This run uses the IHP SG13G2 PDK with a modified .lib file. The gates' delay, capacitance and power values were changed, so the results differ from those of the original IHP SG13G2. The other PDK files (.lef, .gds, wire RC) are unchanged.

<file path="src/rtl/flex_counter_pkg.sv">
// Shared types and constants for the flex_counter scheduler.
package flex_counter_pkg;

  localparam int CNT_BITS_DEFAULT = 9;

  typedef enum logic [1:0] {
    IDLE = 2'd0,
    LOAD = 2'd1,
    RUN  = 2'd2,
    DONE = 2'd3
  } sched_state_t;

endpackage

</file>
<file path="src/rtl/rr_arbiter.sv">
// Combinational round-robin pick: first set request at or after ptr, wrapping.
module rr_arbiter #(
  parameter int NUM_REQ = 4,
  parameter int IDX_W   = $clog2(NUM_REQ)
) (
  input  logic [NUM_REQ-1:0] req,
  input  logic [IDX_W-1:0]   ptr,
  output logic [NUM_REQ-1:0] gnt,
  output logic [IDX_W-1:0]   idx,
  output logic               valid
);

  int j;

  always_comb begin
    gnt   = '0;
    idx   = '0;
    valid = 1'b0;
    j     = 0;
    for (int i = 0; i < NUM_REQ; i++) begin
      j = int'(ptr) + i;
      if (j >= NUM_REQ) j = j - NUM_REQ;
      if (!valid && req[j]) begin
        valid  = 1'b1;
        idx    = IDX_W'(j);
        gnt[j] = 1'b1;
      end
    end
  end

endmodule

</file>
<file path="src/rtl/flex_counter_sched.sv">
// Round-robin scheduler sharing one flex_counter among NUM_REQ interval requesters.
//   state | meaning
//   IDLE  | waiting for any request, arbitrate round-robin
//   LOAD  | counter cleared, rollover value = latched length
//   RUN   | counter enabled by tick, wait for rollover or abort
//   DONE  | one-cycle done pulse to owner, counter cleared
module flex_counter_sched
  import flex_counter_pkg::*;
#(
  parameter int NUM_REQ      = 4,
  parameter int NUM_CNT_BITS = CNT_BITS_DEFAULT
) (
  input  logic                            clk,
  input  logic                            rst,
  input  logic                            tick,
  input  logic [NUM_REQ-1:0]              req,
  input  logic [NUM_REQ*NUM_CNT_BITS-1:0] req_len,
  output logic [NUM_REQ-1:0]              grant,
  output logic [NUM_REQ-1:0]              done,
  output logic                            busy,
  output logic                            cnt_clear,
  output logic                            cnt_enable,
  output logic [NUM_CNT_BITS-1:0]         cnt_rollover_val,
  input  logic                            cnt_rollover_flag
);

  localparam int IDX_W = $clog2(NUM_REQ);

  sched_state_t             state;
  logic [IDX_W-1:0]         rr_ptr;
  logic [IDX_W-1:0]         owner_q;
  logic [NUM_CNT_BITS-1:0]  len_q;
  logic [NUM_REQ-1:0]       arb_gnt;
  logic [IDX_W-1:0]         arb_idx;
  logic                     arb_valid;
  logic [NUM_CNT_BITS-1:0]  win_len;
  logic                     abort;

  function automatic logic [IDX_W-1:0] wrap_inc(input logic [IDX_W-1:0] i);
    if (int'(i) == NUM_REQ - 1) return '0;
    return i + 1'b1;
  endfunction

  rr_arbiter #(.NUM_REQ(NUM_REQ), .IDX_W(IDX_W)) u_arb (
    .req   (req),
    .ptr   (rr_ptr),
    .gnt   (arb_gnt),
    .idx   (arb_idx),
    .valid (arb_valid)
  );

  assign win_len = req_len[arb_idx*NUM_CNT_BITS +: NUM_CNT_BITS];

  // Rollover wins over a simultaneous request drop.
  assign abort = (state == RUN) && !cnt_rollover_flag && !req[owner_q];

  // The counter's own reset handles the reset cycle, so nothing is driven then.
  assign cnt_clear        = !rst && ((state == LOAD) || (state == DONE) || abort);
  assign cnt_enable       = !rst && (state == RUN) && !abort && tick;
  assign cnt_rollover_val = len_q;

  always_ff @(posedge clk) begin
    if (rst) begin
      state   <= IDLE;
      rr_ptr  <= '0;
      owner_q <= '0;
      len_q   <= '0;
      grant   <= '0;
      done    <= '0;
      busy    <= 1'b0;
    end else begin
      done <= '0;
      case (state)
        IDLE: begin
          if (arb_valid) begin
            grant   <= arb_gnt;
            owner_q <= arb_idx;
            len_q   <= win_len;
            busy    <= 1'b1;
            state   <= LOAD;
          end
        end
        LOAD: begin
          if (len_q == '0) begin
            done  <= grant;
            state <= DONE;
          end else begin
            state <= RUN;
          end
        end
        RUN: begin
          if (cnt_rollover_flag) begin
            done  <= grant;
            state <= DONE;
          end else if (!req[owner_q]) begin
            grant  <= '0;
            busy   <= 1'b0;
            rr_ptr <= wrap_inc(owner_q);
            state  <= IDLE;
          end
        end
        DONE: begin
          grant  <= '0;
          busy   <= 1'b0;
          rr_ptr <= wrap_inc(owner_q);
          state  <= IDLE;
        end
        default: state <= IDLE;
      endcase
    end
  end

endmodule

</file>
<file path="config.mk">
export PLATFORM = ihp-sg13g2
export DESIGN_NAME = flex_counter_sched
export DESIGN_NICKNAME = d
export VERILOG_FILES = /design/src/rtl/flex_counter_pkg.sv /design/src/rtl/rr_arbiter.sv /design/src/rtl/flex_counter_sched.sv
export SDC_FILE = /design/constraint.sdc
export NUM_CORES = 1
export LEC_CHECK = 0
export BUFFER_PORTS_ARGS = -buffer_cell sg13g2_buf_2
export CORE_MARGIN = 20
export CORE_UTILIZATION = 30
export CTS_CLUSTER_SIZE = 4
export DETAILED_ROUTE_END_ITERATION = 16
export LIB_FILES = /design/modified/sg13g2_stdcell_typ_1p20V_25C.lib
export PLACE_DENSITY = 0.58
export SLEW_MARGIN = 25
export SYNTH_ARGS = -nofsm -noshare
export SYNTH_HDL_FRONTEND = slang
export SYNTH_HIERARCHICAL = 1
export SYNTH_SLANG_ARGS = --single-unit
</file>
<file path="constraint.sdc">
create_clock -name clk -period 2.84 [get_ports clk]
set_input_delay 0.142 -clock clk [delete_from_list [all_inputs] [get_ports clk]]
set_output_delay 0.142 -clock clk [all_outputs]
set_load 0.01 [all_outputs]
</file>
<file path="ihp-sg13g2_excerpts/config.mk">
# Excerpt of ihp-sg13g2/config.mk
# The design's config.mk overrides what is set with ?=.
export DONT_USE_CELLS += \
sg13g2_lgcp_1 \
sg13g2_sighold \
sg13g2_slgcp_1 \
sg13g2_dfrbp_2
export MIN_ROUTING_LAYER    ?= Metal2
export MAX_ROUTING_LAYER    ?= Metal5
</file>
<file path="ihp-sg13g2_excerpts/tech.lef">
# Excerpt of ihp-sg13g2/lef/sg13g2_tech.lef
LAYER Metal2
  TYPE ROUTING ;
  DIRECTION VERTICAL ;
  PITCH 0.48 ;
  WIDTH 0.20 ;
END Metal2
LAYER Metal3
  TYPE ROUTING ;
  DIRECTION HORIZONTAL ;
  PITCH 0.42 ;
  WIDTH 0.20 ;
END Metal3
LAYER Metal4
  TYPE ROUTING ;
  DIRECTION VERTICAL ;
  PITCH 0.48 ;
  WIDTH 0.20 ;
END Metal4
LAYER Metal5
  TYPE ROUTING ;
  DIRECTION HORIZONTAL ;
  PITCH 0.42 ;
  WIDTH 0.20 ;
END Metal5
# Excerpt of ihp-sg13g2/lef/sg13g2_stdcell.lef
SITE CoreSite
  CLASS CORE ;
  SIZE 0.48 BY 3.78 ;
END CoreSite
</file>
<file path="ihp-sg13g2_excerpts/setRC.tcl">
# Excerpt of ihp-sg13g2/setRC.tcl
# Resistance in kohm and capacitance in pF, per um of wire. Final timing uses extracted values instead.
set_layer_rc -layer Metal2 -resistance 2.53519E-03 -capacitance 1.69121E-04
set_layer_rc -layer Metal3 -resistance 1.54329E-03 -capacitance 1.82832E-04
set_layer_rc -layer Metal4 -resistance 6.31424E-04 -capacitance 1.66454E-04
set_layer_rc -layer Metal5 -resistance 6.84051E-04 -capacitance 8.57431E-05
set_wire_rc -signal -resistance 2.07259E-03 -capacitance 1.73072E-04
set_wire_rc -clock -resistance 2.48603E-03 -capacitance 1.44812E-04
</file>
<file path="ihp-sg13g2_excerpts/modified/cells.lib">
/* Modified .lib (not the original IHP SG13G2 values) */
/* An excerpt, not the whole library; the values are the modified ones that the flow read. Cells:
   for some kinds of gate, the type with the most total area after synthesis of run 1. Some cells of
   the worst setup path after layout of run 1 are included. Delay tables are given for some arcs of
   that path, cut to the rows and columns near its slews and loads. Where several tables fit an
   arc's edges, the slowest sets its delay; tables that set no delay on this path are left out.
   Further tables are examples, with their first few index points only. Other cells, attributes and
   tables are omitted. */
/* /design/modified/sg13g2_stdcell_typ_1p20V_25C.lib (modified) */
library (sg13g2_stdcell_typ_1p20V_25C) {
  delay_model : table_lookup;
  capacitive_load_unit (1,pf);
  leakage_power_unit : "1pW";
  time_unit : "1ns";
  voltage_unit : "1V";
  nom_voltage : 1.2;
  power_lut_template (POWER_7x7ds1) {
    variable_1 : input_transition_time;
    variable_2 : total_output_net_capacitance;
  }
  lu_table_template (TIMING_DELAY_7x7ds1) {
    variable_1 : input_net_transition;
    variable_2 : total_output_net_capacitance;
  }
  power_lut_template (passive_POWER_7x1ds1) {
    variable_1 : input_transition_time;
  }
  cell (sg13g2_a21oi_1) {
    area : 9.072;
    cell_leakage_power : 210.638;
    pin (Y) {
      direction : "output";
      function : "!((A1*A2)+B1)";
      internal_power () {
        related_pin : "B1";
        rise_power (POWER_7x7ds1) {
          index_1 ("0.0186, 0.0966, 0.174");
          index_2 ("0.001, 0.0234, 0.039");
          values ( \
            "0.00185202, 0.00222153, 0.00218744", \
            "0.00180293, 0.00201601, 0.00205567", \
            "0.0019301, 0.00195279, 0.00200193" \
          );
        }
      }
    }
    pin (A1) {
      direction : "input";
      capacitance : 0.00340573;
      rise_capacitance : 0.00337409;
      fall_capacitance : 0.00343737;
    }
    pin (A2) {
      direction : "input";
      capacitance : 0.00344592;
      rise_capacitance : 0.00349828;
      fall_capacitance : 0.00339357;
    }
    pin (B1) {
      direction : "input";
      capacitance : 0.00325247;
      rise_capacitance : 0.00333214;
      fall_capacitance : 0.0031728;
    }
  }
  cell (sg13g2_a221oi_1) {
    area : 14.5152;
    pin (Y) {
      direction : "output";
      function : "!((A1*A2)+(B1*B2)+C1)";
      timing () {
        related_pin : "C1";
        timing_sense : negative_unate;
        timing_type : combinational;
        when : "(!A1 * !A2 * B1 * !B2)";
        cell_rise (TIMING_DELAY_7x7ds1) {
          index_1 ("0.0186, 0.0966");
          index_2 ("0.001, 0.0234");
          values ( \
            "0.114371, 0.428424", \
            "0.167759, 0.489138" \
          );
        }
      }
    }
    pin (A1) {
      direction : "input";
      capacitance : 0.0033522;
      rise_capacitance : 0.00332361;
      fall_capacitance : 0.00338079;
    }
    pin (A2) {
      direction : "input";
      capacitance : 0.00339279;
      rise_capacitance : 0.00344736;
      fall_capacitance : 0.00333823;
    }
    pin (B1) {
      direction : "input";
      capacitance : 0.00330472;
      rise_capacitance : 0.00329532;
      fall_capacitance : 0.00331412;
    }
    pin (B2) {
      direction : "input";
      capacitance : 0.00341327;
      rise_capacitance : 0.00348633;
      fall_capacitance : 0.00334021;
    }
    pin (C1) {
      direction : "input";
      capacitance : 0.00322717;
      rise_capacitance : 0.00331471;
      fall_capacitance : 0.00313963;
    }
  }
  cell (sg13g2_and2_1) {
    area : 9.072;
    cell_leakage_power : 228.433;
    pin (X) {
      direction : "output";
      function : "(A*B)";
      timing () {
        related_pin : "A";
        timing_sense : positive_unate;
        timing_type : combinational;
        cell_rise (TIMING_DELAY_7x7ds1) {
          index_1 ("0.0186, 0.0966");
          index_2 ("0.001, 0.0234, 0.039");
          values ( \
            "0.0808829, 0.1648, 0.218118", \
            "0.120154, 0.205259, 0.258484" \
          );
        }
      }
    }
    pin (A) {
      direction : "input";
      capacitance : 0.00254256;
      rise_capacitance : 0.00254437;
      fall_capacitance : 0.00254074;
    }
    pin (B) {
      direction : "input";
      capacitance : 0.00253612;
      rise_capacitance : 0.0025895;
      fall_capacitance : 0.00248274;
    }
  }
  cell (sg13g2_buf_8) {
    area : 23.5872;
    cell_leakage_power : 942.058;
    pin (X) {
      direction : "output";
      function : "A";
      timing () {
        related_pin : "A";
        timing_sense : positive_unate;
        timing_type : combinational;
        cell_rise (TIMING_DELAY_7x7ds1) {
          index_1 ("0.174, 0.3294");
          index_2 ("0.001, 0.1872");
          values ( \
            "0.204617, 0.336063", \
            "0.26615, 0.405317" \
          );
        }
      }
    }
    pin (A) {
      direction : "input";
      capacitance : 0.0099363;
      rise_capacitance : 0.0101023;
      fall_capacitance : 0.00977036;
    }
  }
  cell (sg13g2_dfrbpq_1) {
    area : 48.9888;
    cell_leakage_power : 1352.87;
    pin (Q) {
      direction : "output";
      function : "IQ";
      timing () {
        related_pin : "CLK";
        timing_sense : non_unate;
        timing_type : rising_edge;
        cell_rise (TIMING_DELAY_7x7ds1) {
          index_1 ("0.0186, 0.0966");
          index_2 ("0.039, 0.0648");
          values ( \
            "0.336387, 0.427662", \
            "0.38498, 0.4758" \
          );
        }
      }
    }
    pin (CLK) {
      direction : "input";
      capacitance : 0.00293586;
      rise_capacitance : 0.00314751;
      fall_capacitance : 0.00268893;
      internal_power () {
        rise_power (passive_POWER_7x1ds1) {
          index_1 ("0.0186, 0.0966, 0.174");
          values ( \
            "0.00994212, 0.00959445, 0.00961821" \
          );
        }
      }
    }
    pin (D) {
      direction : "input";
      capacitance : 0.0015048;
      rise_capacitance : 0.0014941;
      fall_capacitance : 0.0015155;
    }
    pin (RESET_B) {
      direction : "input";
      capacitance : 0.00539186;
      rise_capacitance : 0.00540239;
      fall_capacitance : 0.00538308;
    }
    ff (IQ,IQN) {
      clear : "RESET_B'";
      clocked_on : "CLK";
      next_state : "D";
    }
  }
  cell (sg13g2_inv_1) {
    area : 5.4432;
    cell_leakage_power : 147.427;
    pin (Y) {
      direction : "output";
      function : "!(A)";
      timing () {
        related_pin : "A";
        timing_sense : negative_unate;
        timing_type : combinational;
        cell_rise (TIMING_DELAY_7x7ds1) {
          index_1 ("0.0186, 0.0966, 0.174");
          index_2 ("0.001, 0.0234, 0.039");
          values ( \
            "0.0255002, 0.105272, 0.15889", \
            "0.0493934, 0.15795, 0.213704", \
            "0.0613295, 0.199677, 0.261934" \
          );
        }
      }
    }
    pin (A) {
      direction : "input";
      capacitance : 0.00341227;
      rise_capacitance : 0.00347385;
      fall_capacitance : 0.00335069;
    }
  }
  cell (sg13g2_mux4_1) {
    area : 38.1024;
    cell_leakage_power : 902.052;
    pin (X) {
      direction : "output";
      function : "(A0*(!S0*!S1))+(A1*(S0*!S1))+(A2*(!S0*S1))+(A3*(S0*S1))";
      timing () {
        related_pin : "S0";
        timing_sense : negative_unate;
        timing_type : combinational;
        when : "(A2 * !A3 * S1)";
        cell_fall (TIMING_DELAY_7x7ds1) {
          index_1 ("0.0186, 0.0966, 0.174, 0.3294");
          index_2 ("0.001, 0.0234");
          values ( \
            "0.329271, 0.466067", \
            "0.396183, 0.53274", \
            "0.438868, 0.575276", \
            "0.501673, 0.637759" \
          );
        }
      }
      internal_power () {
        related_pin : "S1";
        rise_power (POWER_7x7ds1) {
          index_1 ("0.0186, 0.0966, 0.174");
          index_2 ("0.001, 0.0234, 0.039");
          values ( \
            "0.00646973, 0.00673003, 0.00676979", \
            "0.00672499, 0.00704027, 0.00706098", \
            "0.00696158, 0.00720005, 0.00726269" \
          );
        }
      }
    }
    pin (A0) {
      direction : "input";
      capacitance : 0.0026711;
      rise_capacitance : 0.00271284;
      fall_capacitance : 0.00262936;
    }
    pin (A1) {
      direction : "input";
      capacitance : 0.00264935;
      rise_capacitance : 0.00268853;
      fall_capacitance : 0.00261018;
    }
    pin (A2) {
      direction : "input";
      capacitance : 0.00266981;
      rise_capacitance : 0.00270989;
      fall_capacitance : 0.00262973;
    }
    pin (A3) {
      direction : "input";
      capacitance : 0.0027291;
      rise_capacitance : 0.00276805;
      fall_capacitance : 0.00269013;
    }
    pin (S0) {
      direction : "input";
      capacitance : 0.00791883;
      rise_capacitance : 0.00943743;
      fall_capacitance : 0.00640022;
    }
    pin (S1) {
      direction : "input";
      capacitance : 0.00481733;
      rise_capacitance : 0.00487037;
      fall_capacitance : 0.00476429;
    }
  }
  cell (sg13g2_nand2_1) {
    area : 7.2576;
    cell_leakage_power : 151.929;
    pin (Y) {
      direction : "output";
      function : "!(A*B)";
      timing () {
        related_pin : "B";
        timing_sense : negative_unate;
        timing_type : combinational;
        cell_rise (TIMING_DELAY_7x7ds1) {
          index_1 ("0.0186, 0.0966, 0.174");
          index_2 ("0.001, 0.0234");
          values ( \
            "0.0508399, 0.173255", \
            "0.100294, 0.256268", \
            "0.126601, 0.322752" \
          );
        }
      }
    }
    pin (A) {
      direction : "input";
      capacitance : 0.0026262;
      rise_capacitance : 0.00266415;
      fall_capacitance : 0.00258824;
    }
    pin (B) {
      direction : "input";
      capacitance : 0.00271009;
      rise_capacitance : 0.00281739;
      fall_capacitance : 0.00260278;
    }
  }
  cell (sg13g2_nor2_1) {
    area : 7.2576;
    cell_leakage_power : 158.384;
    pin (Y) {
      direction : "output";
      function : "!(A+B)";
      timing () {
        related_pin : "B";
        timing_sense : negative_unate;
        timing_type : combinational;
        cell_fall (TIMING_DELAY_7x7ds1) {
          index_1 ("0.0186, 0.0966");
          index_2 ("0.001, 0.0234, 0.039");
          values ( \
            "0.0304948, 0.102499, 0.150413", \
            "0.0600431, 0.166496, 0.218495" \
          );
        }
      }
    }
    pin (A) {
      direction : "input";
      capacitance : 0.00413532;
      rise_capacitance : 0.00409656;
      fall_capacitance : 0.00417408;
    }
    pin (B) {
      direction : "input";
      capacitance : 0.00396992;
      rise_capacitance : 0.00407017;
      fall_capacitance : 0.00386966;
    }
  }
  cell (sg13g2_o21ai_1) {
    area : 9.072;
    cell_leakage_power : 295.071;
    pin (Y) {
      direction : "output";
      function : "!((A1+A2)*B1)";
      timing () {
        related_pin : "A1";
        timing_sense : negative_unate;
        timing_type : combinational;
        cell_rise (TIMING_DELAY_7x7ds1) {
          index_1 ("0.0186, 0.0966, 0.174");
          index_2 ("0.001, 0.0234, 0.039");
          values ( \
            "0.0668415, 0.223627, 0.330984", \
            "0.0953483, 0.256032, 0.363672", \
            "0.113884, 0.283765, 0.391799" \
          );
        }
      }
    }
    pin (A1) {
      direction : "input";
      capacitance : 0.00445045;
      rise_capacitance : 0.00457272;
      fall_capacitance : 0.00432817;
    }
    pin (A2) {
      direction : "input";
      capacitance : 0.00440959;
      rise_capacitance : 0.00465635;
      fall_capacitance : 0.00416283;
    }
    pin (B1) {
      direction : "input";
      capacitance : 0.00423671;
      rise_capacitance : 0.0043555;
      fall_capacitance : 0.00411792;
    }
  }
  cell (sg13g2_or2_2) {
    area : 10.8864;
    cell_leakage_power : 302.614;
    pin (X) {
      direction : "output";
      function : "(A+B)";
      timing () {
        related_pin : "B";
        timing_sense : positive_unate;
        timing_type : combinational;
        cell_rise (TIMING_DELAY_7x7ds1) {
          index_1 ("0.0186, 0.0966");
          index_2 ("0.001, 0.0468");
          values ( \
            "0.0708188, 0.151194", \
            "0.115592, 0.197096" \
          );
        }
      }
    }
    pin (A) {
      direction : "input";
      capacitance : 0.00277538;
      rise_capacitance : 0.00276214;
      fall_capacitance : 0.00278864;
    }
    pin (B) {
      direction : "input";
      capacitance : 0.0025805;
      rise_capacitance : 0.00263971;
      fall_capacitance : 0.00252128;
    }
  }
  cell (sg13g2_tiehi) {
    area : 7.2576;
    cell_leakage_power : 72.5826;
    pin (L_HI) {
      direction : "output";
      function : "1";
    }
  }
  cell (sg13g2_xnor2_1) {
    area : 14.5152;
    cell_leakage_power : 305.784;
    pin (Y) {
      direction : "output";
      function : "!(A^B)";
      timing () {
        related_pin : "A";
        timing_sense : non_unate;
        timing_type : combinational;
        cell_rise (TIMING_DELAY_7x7ds1) {
          index_1 ("0.0186, 0.0966");
          index_2 ("0.001, 0.0234");
          values ( \
            "0.0968251, 0.331819", \
            "0.145849, 0.389078" \
          );
        }
      }
    }
    pin (A) {
      direction : "input";
      capacitance : 0.00770185;
      rise_capacitance : 0.00774732;
      fall_capacitance : 0.00765638;
    }
    pin (B) {
      direction : "input";
      capacitance : 0.00697098;
      rise_capacitance : 0.00700017;
      fall_capacitance : 0.0069418;
    }
  }
}
</file>
The following results are with the modified .lib, not the original.
# The excerpt's cells in the synthesized netlist of run 1
[synth_cells_by_type] cell="dfrbpq_1" n=24 area_um2=1175.7
[synth_cells_by_type] cell="mux4_1" n=10 area_um2=381.0
[synth_cells_by_type] cell="a21oi_1" n=22 area_um2=199.6
[synth_cells_by_type] cell="nand2_1" n=24 area_um2=174.2
[synth_cells_by_type] cell="o21ai_1" n=8 area_um2=72.6
[synth_cells_by_type] cell="and2_1" n=6 area_um2=54.4
[synth_cells_by_type] cell="buf_8" n=2 area_um2=47.2
[synth_cells_by_type] cell="a221oi_1" n=3 area_um2=43.5
[synth_cells_by_type] cell="inv_1" n=8 area_um2=43.5
[synth_cells_by_type] cell="nor2_1" n=6 area_um2=43.5
[synth_cells_by_type] cell="xnor2_1" n=1 area_um2=14.5
[synth_cells_by_type] cell="or2_2" n=1 area_um2=10.9
[synth_cells_by_type] cell="tiehi" n=1 area_um2=7.3
[synth_cells_by_type] cell="types not in the excerpt (15)" n=42 area_um2=451.8
[synth_cells_by_type] cell="total" n=158 area_um2=2719.8

# Slew, load and delay along the final worst setup path of run 1
# With extracted wires. A load is pins plus wire; the timer also models wire resistance, so a delay can differ from the table's value at that load.
[layout_path_start] kind="register to register" launch_clk_at_ns=0.3678
[layout_arcs] cell="dfrbpq_1" arc="CLK -> Q" edge_in_out="rise -> rise" input_wire_delay_ns=0.0000 input_slew_ns=0.0860 load_pF=0.0393 cell_delay_ns=0.3790 out_arrival_ns=0.7469
[layout_arcs] cell="buf_2" arc="A -> X" edge_in_out="rise -> rise" input_wire_delay_ns=0.0006 input_slew_ns=0.2085 load_pF=0.0192 cell_delay_ns=0.2678 out_arrival_ns=1.0154
[layout_arcs] cell="or2_2" arc="B -> X" edge_in_out="rise -> rise" input_wire_delay_ns=0.0001 input_slew_ns=0.0950 load_pF=0.0094 cell_delay_ns=0.1296 out_arrival_ns=1.1450
[layout_arcs] cell="nor2_1" arc="B -> Y" edge_in_out="rise -> fall" input_wire_delay_ns=0.0001 input_slew_ns=0.0414 load_pF=0.0040 cell_delay_ns=0.0502 out_arrival_ns=1.1953
[layout_arcs] cell="a221oi_1" arc="C1 -> Y" edge_in_out="fall -> rise" input_wire_delay_ns=0.0000 input_slew_ns=0.0568 load_pF=0.0039 cell_delay_ns=0.1819 out_arrival_ns=1.3772
[layout_arcs] cell="buf_1" arc="A -> X" edge_in_out="rise -> rise" input_wire_delay_ns=0.0000 input_slew_ns=0.2312 load_pF=0.0249 cell_delay_ns=0.3228 out_arrival_ns=1.7000
[layout_arcs] cell="buf_8" arc="A -> X" edge_in_out="rise -> rise" input_wire_delay_ns=0.0002 input_slew_ns=0.1881 load_pF=0.0898 cell_delay_ns=0.2719 out_arrival_ns=1.9722
[layout_arcs] cell="mux4_1" arc="S0 -> X" edge_in_out="rise -> fall" input_wire_delay_ns=0.0018 input_slew_ns=0.1058 load_pF=0.0032 cell_delay_ns=0.4144 out_arrival_ns=2.3884
[layout_arcs] cell="nand2_1" arc="B -> Y" edge_in_out="fall -> rise" input_wire_delay_ns=0.0000 input_slew_ns=0.0780 load_pF=0.0045 cell_delay_ns=0.1116 out_arrival_ns=2.5001
[layout_arcs] cell="a21oi_1" arc="A1 -> Y" edge_in_out="rise -> fall" input_wire_delay_ns=0.0000 input_slew_ns=0.1000 load_pF=0.0049 cell_delay_ns=0.1660 out_arrival_ns=2.6661
[layout_capture] t_arrival_ns=2.6662 required_ns=3.0232 path_slack_ns=0.3570

The following results are with the modified .lib, not the original.
==> results.cfg, run 1 <==
[clock_network]
h-tree-depth = 2
clk_latency_ns = 0.37
cts.repair.resized = 0
cts_buffer_depth = 2
cts_setup_buffers = 0
cts_tree = done
hold_buffers = 0
clock-root-buffer = buf_4
clock_sinks = 24
path_clk_slew_ns = 0.09
cts_buffers = 5

[power_and_ir_drop]
power.density_mw_per_mm2 = 248
power.internal_uw = 665
pwr-share-clk_pct = 17.8
p_seq_share_pct = 54.7
p_switching_uw = 209
p_leak_uw = 0.443
vdd_drop_max_mv = 0.910
swShare_pct = 23.9
combPwrFrac_pct = 27.5

[synth]
yosysUniqueCellTypes = 28
synth_area_mm2 = 0.00272
netlist_top_cells_count = 24 x dfrbpq_1, 24 x nand2_1, 22 x a21oi_1, 10 x mux4_1
ys_ff_latch = 24
synth_cells = 158
synth_top_flop_cell = dfrbpq_1
yosysTopAreaCellShare_pct = 43.2
yosys-top-cells-area = dfrbpq_1 43%, mux4_1 14%, a21oi_1 7.3%
post_synth.cell_area_avg_um2 = 17.2
ys_seq_area_share_pct = 43.2
yosysWarnings = 4
synth_top_area_cell = dfrbpq_1

[detailed_routing]
wl_per_cell_um = 24.2
routed_via_density = 5.40
firstDrtPassIters = 4
vias = 1362
drtIter0Drc = 61
ant_nets = 0
routed_wl_um = 6110
drc_errors = 0

[placed_design]
io_buffers = 63
globalplace.congestion = 0.528
numPlacedInstances = 247
dp_hpwl_um = 5220
placed_area_mm2 = 0.00346

[sta]
max_freq_mhz = 403
final.setup_skew_ns = 0.0111
worstMarginPinSlew_ns = 0.518
hold_violations = 0
post-route-period-util_pct = 87.4
slew_violations = 0
fin_crit_ns = 2.48
finalSetupViolCount = 0
whs_ns = 0.238
drv_fanout = 0
setup_tns_ns = 0
slew-limit-headroom_pct = 79.3
rsz0062_at_grt = no

[worst_setup_path]
crit_required_ns = 3.02
end_kind = flip-flop
crit_fanout = 8
arrival_ns = 2.67
critPathKind = reg -> reg
worst_setup_path_start_kind = flip-flop

[cells_and_area]
design_area_mm2 = 0.00353
drive_gt1_share_pct = 29.4
fillers = 557
layoutNonFillerInstCount = 252
diodes = 0
area_growth_pct = 29.9
utilization_pct = 41.0
num-nets-final = 298
regArea_mm2 = 0.00118
multi_input_area_mm2 = 0.00138

[grt]
overflow = 0
grt_max_degree = 9
track_usage_pct = 4.63
grt_pass1_wl_um = 9190
antenna_found_initial = 0
grt_pass1_vias = 1431

[run_status]
status = completed

[floorplan]
rows = 24
n_tap_cell = 0
die_h_um = 135
start_util_pct = 31.5
ios = 64
die_area_mm2 = 0.0183
core_mm2 = 0.00862
die_x_um = 135

[min_path]
hold_path_class = in -> reg

[flow_run]
maxCapViolations = 0
[worst max-delay path, cell delays in order (launching register included)]
cell and delay (ns):
dfrbpq_1 0.38, buf_2 0.27, or2_2 0.13, nor2_1 0.05, a221oi_1 0.18, buf_1 0.32
buf_8 0.27, mux4_1 0.41, nand2_1 0.11, a21oi_1 0.17
[per-stage QoR]
| step | power, uW | worst slack [ns] |
|---|---|---|
| after global routing | 918 | 0.159 |
| after CTS | 882 | 0.343 |
| after floorplan | 644 | 0.590 |
| after detailed placement | 731 | 0.345 |
| final | 875 | 0.357 |
| after global placement | 730 | 0.392 |
[path summary, 6_finish.rpt]
check | startpoint | slack [ns] | to | cells past startpoint
setup / recovery | rr_ptr[1]$_SDFFE_PP0P_ | 0.36 | cnt_rollover_val[1]$_SDFFE_PP0P_ | 9
setup reg to reg | rr_ptr[1]$_SDFFE_PP0P_ | 0.36 | cnt_rollover_val[1]$_SDFFE_PP0P_ | 9
hold / removal | rst | 0.24 | grant[0]$_SDFFE_PP0P_ | 3
hold reg to reg | grant[2]$_SDFFE_PP0P_ | 0.40 | done[2]$_SDFF_PP0_ | 1
[placed cells by master (no fill, tap or decap), drive strengths merged, types with 4 or more instances in the layout]
| cell type | Yosys | layout |
|---|---|---|
| a21o | 5 | 5 |
| mux4 | 10 | 10 |
| inv | 8 | 8 |
| nand3b | 8 | 8 |
| nand2 | 26 | 26 |
| buf | 11 | 82 |
| tiehi | 1 | 24 |
| and2 | 6 | 6 |
| o21ai | 8 | 8 |
| nor2 | 6 | 6 |
| nor2b | 4 | 4 |
| dfrbpq | 24 | 24 |
| a21oi | 22 | 22 |
[sequential cells by signal, summed over array words and instances (netlist names)]
name and cells:
done 4, busy 1, cnt_rollover_val 9, rr_ptr 2, grant 4, state 2, owner_q 2
[kinds of logic (layout without fill, tap and decap cells)]
| family | after synthesis | in the layout | share of synthesized area [%] |
|---|---|---|---|
| and+or+nand+nor | 64 | 64 | 21.4 |
| AOI/OAI and AO/OA | 38 | 38 | 13.9 |
| DFF | 24 | 24 | 43.2 |
| buffers and inverters | 19 | 90 | 5.94 |
| muxes | 11 | 11 | 14.7 |
| other | 1 | 24 | 0.267 |
| xor gates and xnor gates | 1 | 1 | 0.534 |
[final cells by class]
cell class / count / area share, %
timing repair buffer: 77 / 19.6
sequential: 24 / 33.3
multi-input combinational: 114 / 38.9
clock buffer: 5 / 2.05
inverter: 8 / 1.23
tie: 24 / 4.93
[power groups by stage]
stage	clock network [uW]	logic [uW]	registers, uW
2_1_floorplan	0	157	487
3_3_place_gp	0	241	489
3_5_place_dp	0	242	489
4_1_cts	160	243	479
5_1_grt	171	264	482
6_report	156	241	479
[per-layer routing]
layer   track usage, %  routed length (um)  up-vias
Metal1               -                   -      755
Metal2            11.9                3460      598
Metal3            7.18                2600        9
Metal4               0                  47        0
Metal5               0                   0        -
No activity file was read; power rests on OpenSTA's default activity.
==> run 2, diff against run 1 <==
Settings changed: PLACE_DENSITY 0.58 to 0.52, RECOVER_POWER set to 25.
The following results are with the modified .lib, not the original.
==> results.cfg, run 2 (synthesized netlist as in run 1, its figures left out) <==
[power_and_ir_drop]
vdd_drop_max_mv = 1.40
p_seq_share_pct = 54.7
p_leak_uw = 0.445
p_switching_uw = 215
power.density_mw_per_mm2 = 251
power.internal_uw = 657
swShare_pct = 24.7
pwr-share-clk_pct = 18.6
combPwrFrac_pct = 26.7

[sta]
hold_violations = 0
slew_violations = 0
max_freq_mhz = 395
fin_crit_ns = 2.53
final.setup_skew_ns = 0.00810
whs_ns = 0.245
finalSetupViolCount = 0
setup_tns_ns = 0
rsz0062_at_grt = no
slew-limit-headroom_pct = 79.4
post-route-period-util_pct = 89.2
worstMarginPinSlew_ns = 0.516
drv_fanout = 0

[placed_design]
globalplace.congestion = 0.554
io_buffers = 63
dp_hpwl_um = 5210

[detailed_routing]
routed_wl_um = 6320
wl_per_cell_um = 25.3
ant_nets = 0
drtIter0Drc = 86
drc_errors = 0
firstDrtPassIters = 4
vias = 1382
routed_via_density = 5.53

[floorplan]
n_tap_cell = 0
ios = 64
die_area_mm2 = 0.0183
rows = 24
start_util_pct = 31.5
core_mm2 = 0.00862
die_h_um = 135
die_x_um = 135

[min_path]
hold_path_class = in -> reg
min_from = rst

[grt]
overflow = 0
antenna_found_initial = 0
grt_pass1_wl_um = 9450
grt_busiest_layer = Metal2
grt_pass1_vias = 1429
use_metal4_pct = 0
grt_util_metal2_pct = 12.2
grt_max_degree = 9
track_usage_pct = 4.86
gr-usage-metal3_pct = 7.75

[worst_setup_path]
worst_setup_path_start_kind = flip-flop
end_kind = flip-flop
critPathKind = reg -> reg
worstReg2RegStart = rr_ptr[1]$_SDFFE_PP0P_
arrival_ns = 2.73
slowest_stage = buf_1
path_cells = buf_1 > a21oi_1 > o21ai_1 > a21oi_1 > buf_1 > mux4_1 > nand2_1 > a21oi_1
slowest_delay_ns = 0.50
crit_required_ns = 3.04
crit_start = rr_ptr[1]$_SDFFE_PP0P_
crit_fanout = 8
cpMostUsedCell = a21oi_1

[clock_network]
clk_latency_ns = 0.37
cts_buffers = 5
h-tree-depth = 2
cts_setup_buffers = 0
hold_buffers = 0
clock_sinks = 24
cts_tree = done
path_clk_slew_ns = 0.08
clock-root-buffer = buf_4
cts.repair.resized = 0
cts_buffer_depth = 2

[cells_and_area]
regArea_mm2 = 0.00118
mostFrequentLayoutCells = 53 x buf_2, 24 x nand2_1, 24 x dfrbpq_1, 24 x tiehi
final_common_cell = buf_2
multi_input_area_mm2 = 0.00138
drive_gt1_share_pct = 24.8
area_growth_pct = 28.0
diodes = 0
fillers = 567
num-nets-final = 296
largest_register_ffs = 9

[flow_run]
maxCapViolations = 0

[run_status]
status = completed
run 2: routing by layer:
layer / share of wire (%) / wire [um]
Metal2: 52 / 3300
Metal3: 46 / 2900
Metal4: 1.9 / 120
Metal5: 0 / 0
run 2: cell type report:
cell class,count,share of cell area (%)
multi-input combinational,114,39.5
sequential,24,33.8
timing repair buffer,75,18.4
tie,24,5.00
clock buffer,5,2.08
inverter,8,1.25
run 2: path summary, 6_finish.rpt:
kind | end | slack (ns) | depth (start not counted)
setup / recovery | cnt_rollover_val[1]$_SDFFE_PP0P_ | 0.31 | 8
hold / removal | grant[3]$_SDFFE_PP0P_ | 0.24 | 3
setup reg to reg | cnt_rollover_val[1]$_SDFFE_PP0P_ | 0.31 | 8
hold reg to reg | done[3]$_SDFF_PP0_ | 0.38 | 1
run 2: critical path, delay by kind of cell, from the launching register on:
kind                   cells  cell delay, ns
AOI/OAI and AO/OA          4            0.78
and+or+nand+nor            1            0.12
buffers and inverters      2            0.76
DFF                        1            0.35
muxes                      1            0.36
run 2: through the flow:
step | setup WS (ns) | util (%) | cells | instance area [um2] | total power, uW
3_3_place_gp | 0.307 | 39.8 | 245 | 3430 | 727
6_report | 0.307 | 40.4 | 250 | 3480 | 873
2_1_floorplan | 0.590 | - | 181 | 2890 | 644
3_5_place_dp | 0.285 | 39.8 | 245 | 3430 | 728
5_1_grt | 0.0562 | 40.4 | 250 | 3480 | 919
4_1_cts | 0.293 | 40.6 | 250 | 3500 | 886
run 2: power groups by stage:
stage	clock network [uW]	registers [uW]	logic (uW)
detailed placement	0	489	238
finish	162	478	233
global route	180	482	257
floorplan	0	487	157
CTS	169	479	239
global placement	0	489	237
==> run 3, diff against run 2 <==
Settings changed: ABC_AREA set to 1, ABC_CLOCK_PERIOD_IN_PS set to 2840, CTS_CLUSTER_DIAMETER set to 120, PLACE_DENSITY 0.52 to 0.5.
The following results are with the modified .lib, not the original.
==> results.cfg, run 3 <==
[synth]
ys_ff_latch = 24
yosysMostFrequentCell = o21ai_1
yosysTopAreaCellShare_pct = 34.4
synth_top_area_cell = dfrbpq_1
yosysUniqueCellTypes = 28
synth_cells = 277
post_synth.cell_area_avg_um2 = 12.3
netlist_top_cells_count = 62 x o21ai_1, 42 x inv_1, 39 x nor2_1, 24 x dfrbpq_1, 20 x a21oi_1
yosys-top-cells-area = dfrbpq_1 34%, o21ai_1 16%, nor2_1 8.3%
synth_area_mm2 = 0.00342
ys_seq_area_share_pct = 34.4
synth_top_flop_cell = dfrbpq_1
yosysWarnings = 4

[detailed_routing]
ant_nets = 0
drc_errors = 0
wl_per_cell_um = 21.7
drtIter0Drc = 143
dr_wl_metal4_um = 114
routed_via_density = 5.20
vias = 1981
dr_wl_metal3_um = 4180
firstDrtPassIters = 4
wl_metal2_um = 3970
routed_wl_um = 8260

[placed_design]
dp_hpwl_um = 6920
globalplace.congestion = 0.590
io_buffers = 63
placed_area_mm2 = 0.00419

[clock_network]
clock-root-buffer = buf_4
cts_buffers = 5
cts_tree = done
clock_sinks = 24
clk_latency_ns = 0.37
path_clk_slew_ns = 0.09
h-tree-depth = 2
cts_buffer_depth = 2

[grt]
grt_max_degree = 9
overflow = 0
track_usage_pct = 5.19
antenna_found_initial = 0
grt_pass1_vias = 2119
grt_pass1_wl_um = 12800

[cells_and_area]
num-nets-final = 427
final_common_cell = o21ai_1
mostFrequentLayoutCells = 62 x o21ai_1, 56 x buf_2, 41 x inv_1, 35 x nor2_1, 25 x buf_1
area_growth_pct = 26.8
diodes = 0
drive_gt1_share_pct = 28.1
largest_register_ffs = 9
utilization_pct = 39.9
design_area_mm2 = 0.00434

[floorplan]
n_tap_cell = 0
start_util_pct = 31.4
die_x_um = 147
ios = 64
core_mm2 = 0.0109
die_area_mm2 = 0.0215
die_h_um = 147
rows = 27

[power_and_ir_drop]
p_leak_uw = 0.568
vdd_drop_max_mv = 8.12
power.density_mw_per_mm2 = 547
p_total_uw = 2370

[sta]
worstMarginPinSlew_ns = 0.388
drv_fanout = 0
max_freq_mhz = 386
hold_violations = 0
final.setup_skew_ns = 0.0156
slew_violations = 0
fin_crit_ns = 2.59
finalSetupViolCount = 0
post-route-period-util_pct = 91.3
slew-limit-headroom_pct = 84.5
setup_tns_ns = 0

[worst_setup_path]
crit_fanout = 8
r2r_slack_ns = 0.25
rr_worst_depth = 15
regToRegEndpoint = cnt_rollover_val[5]$_SDFFE_PP0P_
worst_setup_path_start_kind = flip-flop
worstReg2RegStart = rr_ptr[0]$_SDFFE_PP0P_
critPathKind = reg -> reg
crit_required_ns = 3.05
end_kind = flip-flop
arrival_ns = 2.80

[run_status]
status = completed

[min_path]
min_from = req_len[21]
min_delay_worst_endpoint = cnt_rollover_val[3]$_SDFFE_PP0P_
hold_path_depth = 5
hold_path_class = in -> reg

[flow_run]
maxCapViolations = 0
[run 3: cell count changes in the layout (fill, tap and decap cells not counted), sizes merged, moves of 3 or more]
cell    before  now
o21ai        8   62
nor2         6   48
inv          8   48
nor3         2   20
buf         80   92
mux4        10    0
nand2       26   16
nand3b       8    1
a21o         5    0
a221oi       3    0
nand3        2    5
[run 3: area by class of cell]
cell class,instances,area (um2)
clock buffers,5,72.6
fillers,734,6540
inverters,48,288
multi-input cells,192,1780
flip-flops and latches,24,1180
tie cells,24,174
repair buffers,88,838
[run 3: through the flow]
step,std cells,hold slack (ns),setup WS (ns)
final,381,0.251,0.246
after global routing,381,0.253,-0.0275
after CTS,379,0.248,0.0279
after detailed placement,373,0.369,0.00613
after global placement,373,0.368,0.0868
after floorplan,300,0.218,0.381
[run 3: cells by family after synthesis]
family,after synthesis,synth area share (%)
flip-flops,24,34.4
XOR/XNOR,1,0.424
buffers and inverters,60,14.0
AND/OR/NAND/NOR,109,29.2
AO/OA/AOI/OAI,82,21.8
other,1,0.212
[run 3: worst max path at each step]
stage,start,end,slack [ns],cells past startpoint
2_1_floorplan,rr_ptr[0]$_SDFFE_PP0P_,cnt_rollover_val[1]$_SDFFE_PP0P_,0.38,14
3_3_place_gp,rr_ptr[0]$_SDFFE_PP0P_,cnt_rollover_val[8]$_SDFFE_PP0P_,0.09,14
3_5_place_dp,rr_ptr[0]$_SDFFE_PP0P_,cnt_rollover_val[8]$_SDFFE_PP0P_,0.006,15
4_1_cts,rr_ptr[1]$_SDFFE_PP0P_,cnt_rollover_val[8]$_SDFFE_PP0P_,0.03,13
5_1_grt,rr_ptr[0]$_SDFFE_PP0P_,cnt_rollover_val[5]$_SDFFE_PP0P_,-0.03,15
6_report,rr_ptr[0]$_SDFFE_PP0P_,cnt_rollover_val[5]$_SDFFE_PP0P_,0.25,15
[run 3: per-layer routing]
| metal | vias up | part of all wire [%] | GRT usage [%] |
|---|---|---|---|
| Metal3 | 28 | 51 | 9.69 |
| Metal2 | 861 | 48 | 11.2 |
| Metal5 | - | 0 | 0 |
| Metal4 | 0 | 1.4 | 0 |
| Metal1 | 1092 | - | - |
[run 3: critical path, stage by stage, from the launching register on]
cell and delay [ns]:
dfrbpq_2 0.31, buf_8 0.20, inv_8 0.06, o21ai_1 0.09
nor2_1 0.25, nor2_2 0.16, o21ai_1 0.14, nand2_1 0.18
inv_1 0.09, o21ai_1 0.14, inv_1 0.13, buf_8 0.21
o21ai_1 0.06, a21oi_1 0.20, nor3_2 0.12, nor2_1 0.10
[run 3: power breakdown]
group	switching, uW	total [uW]	internal [uW]
Combinational	907	1580	674
Sequential	74.2	629	555
Clock	79.6	164	83.5
[run 3: timing repair]
action / 4_1_cts / 5_1_grt
gates cloned: 0 / 0
hold buffers: 1 / 0
pin swaps: 0 / 3
endpoints found under the setup margin: 3 / 9
resized for setup: 2 / 12
hold endpoints to repair: 1 / 0
setup buffers: 0 / 2
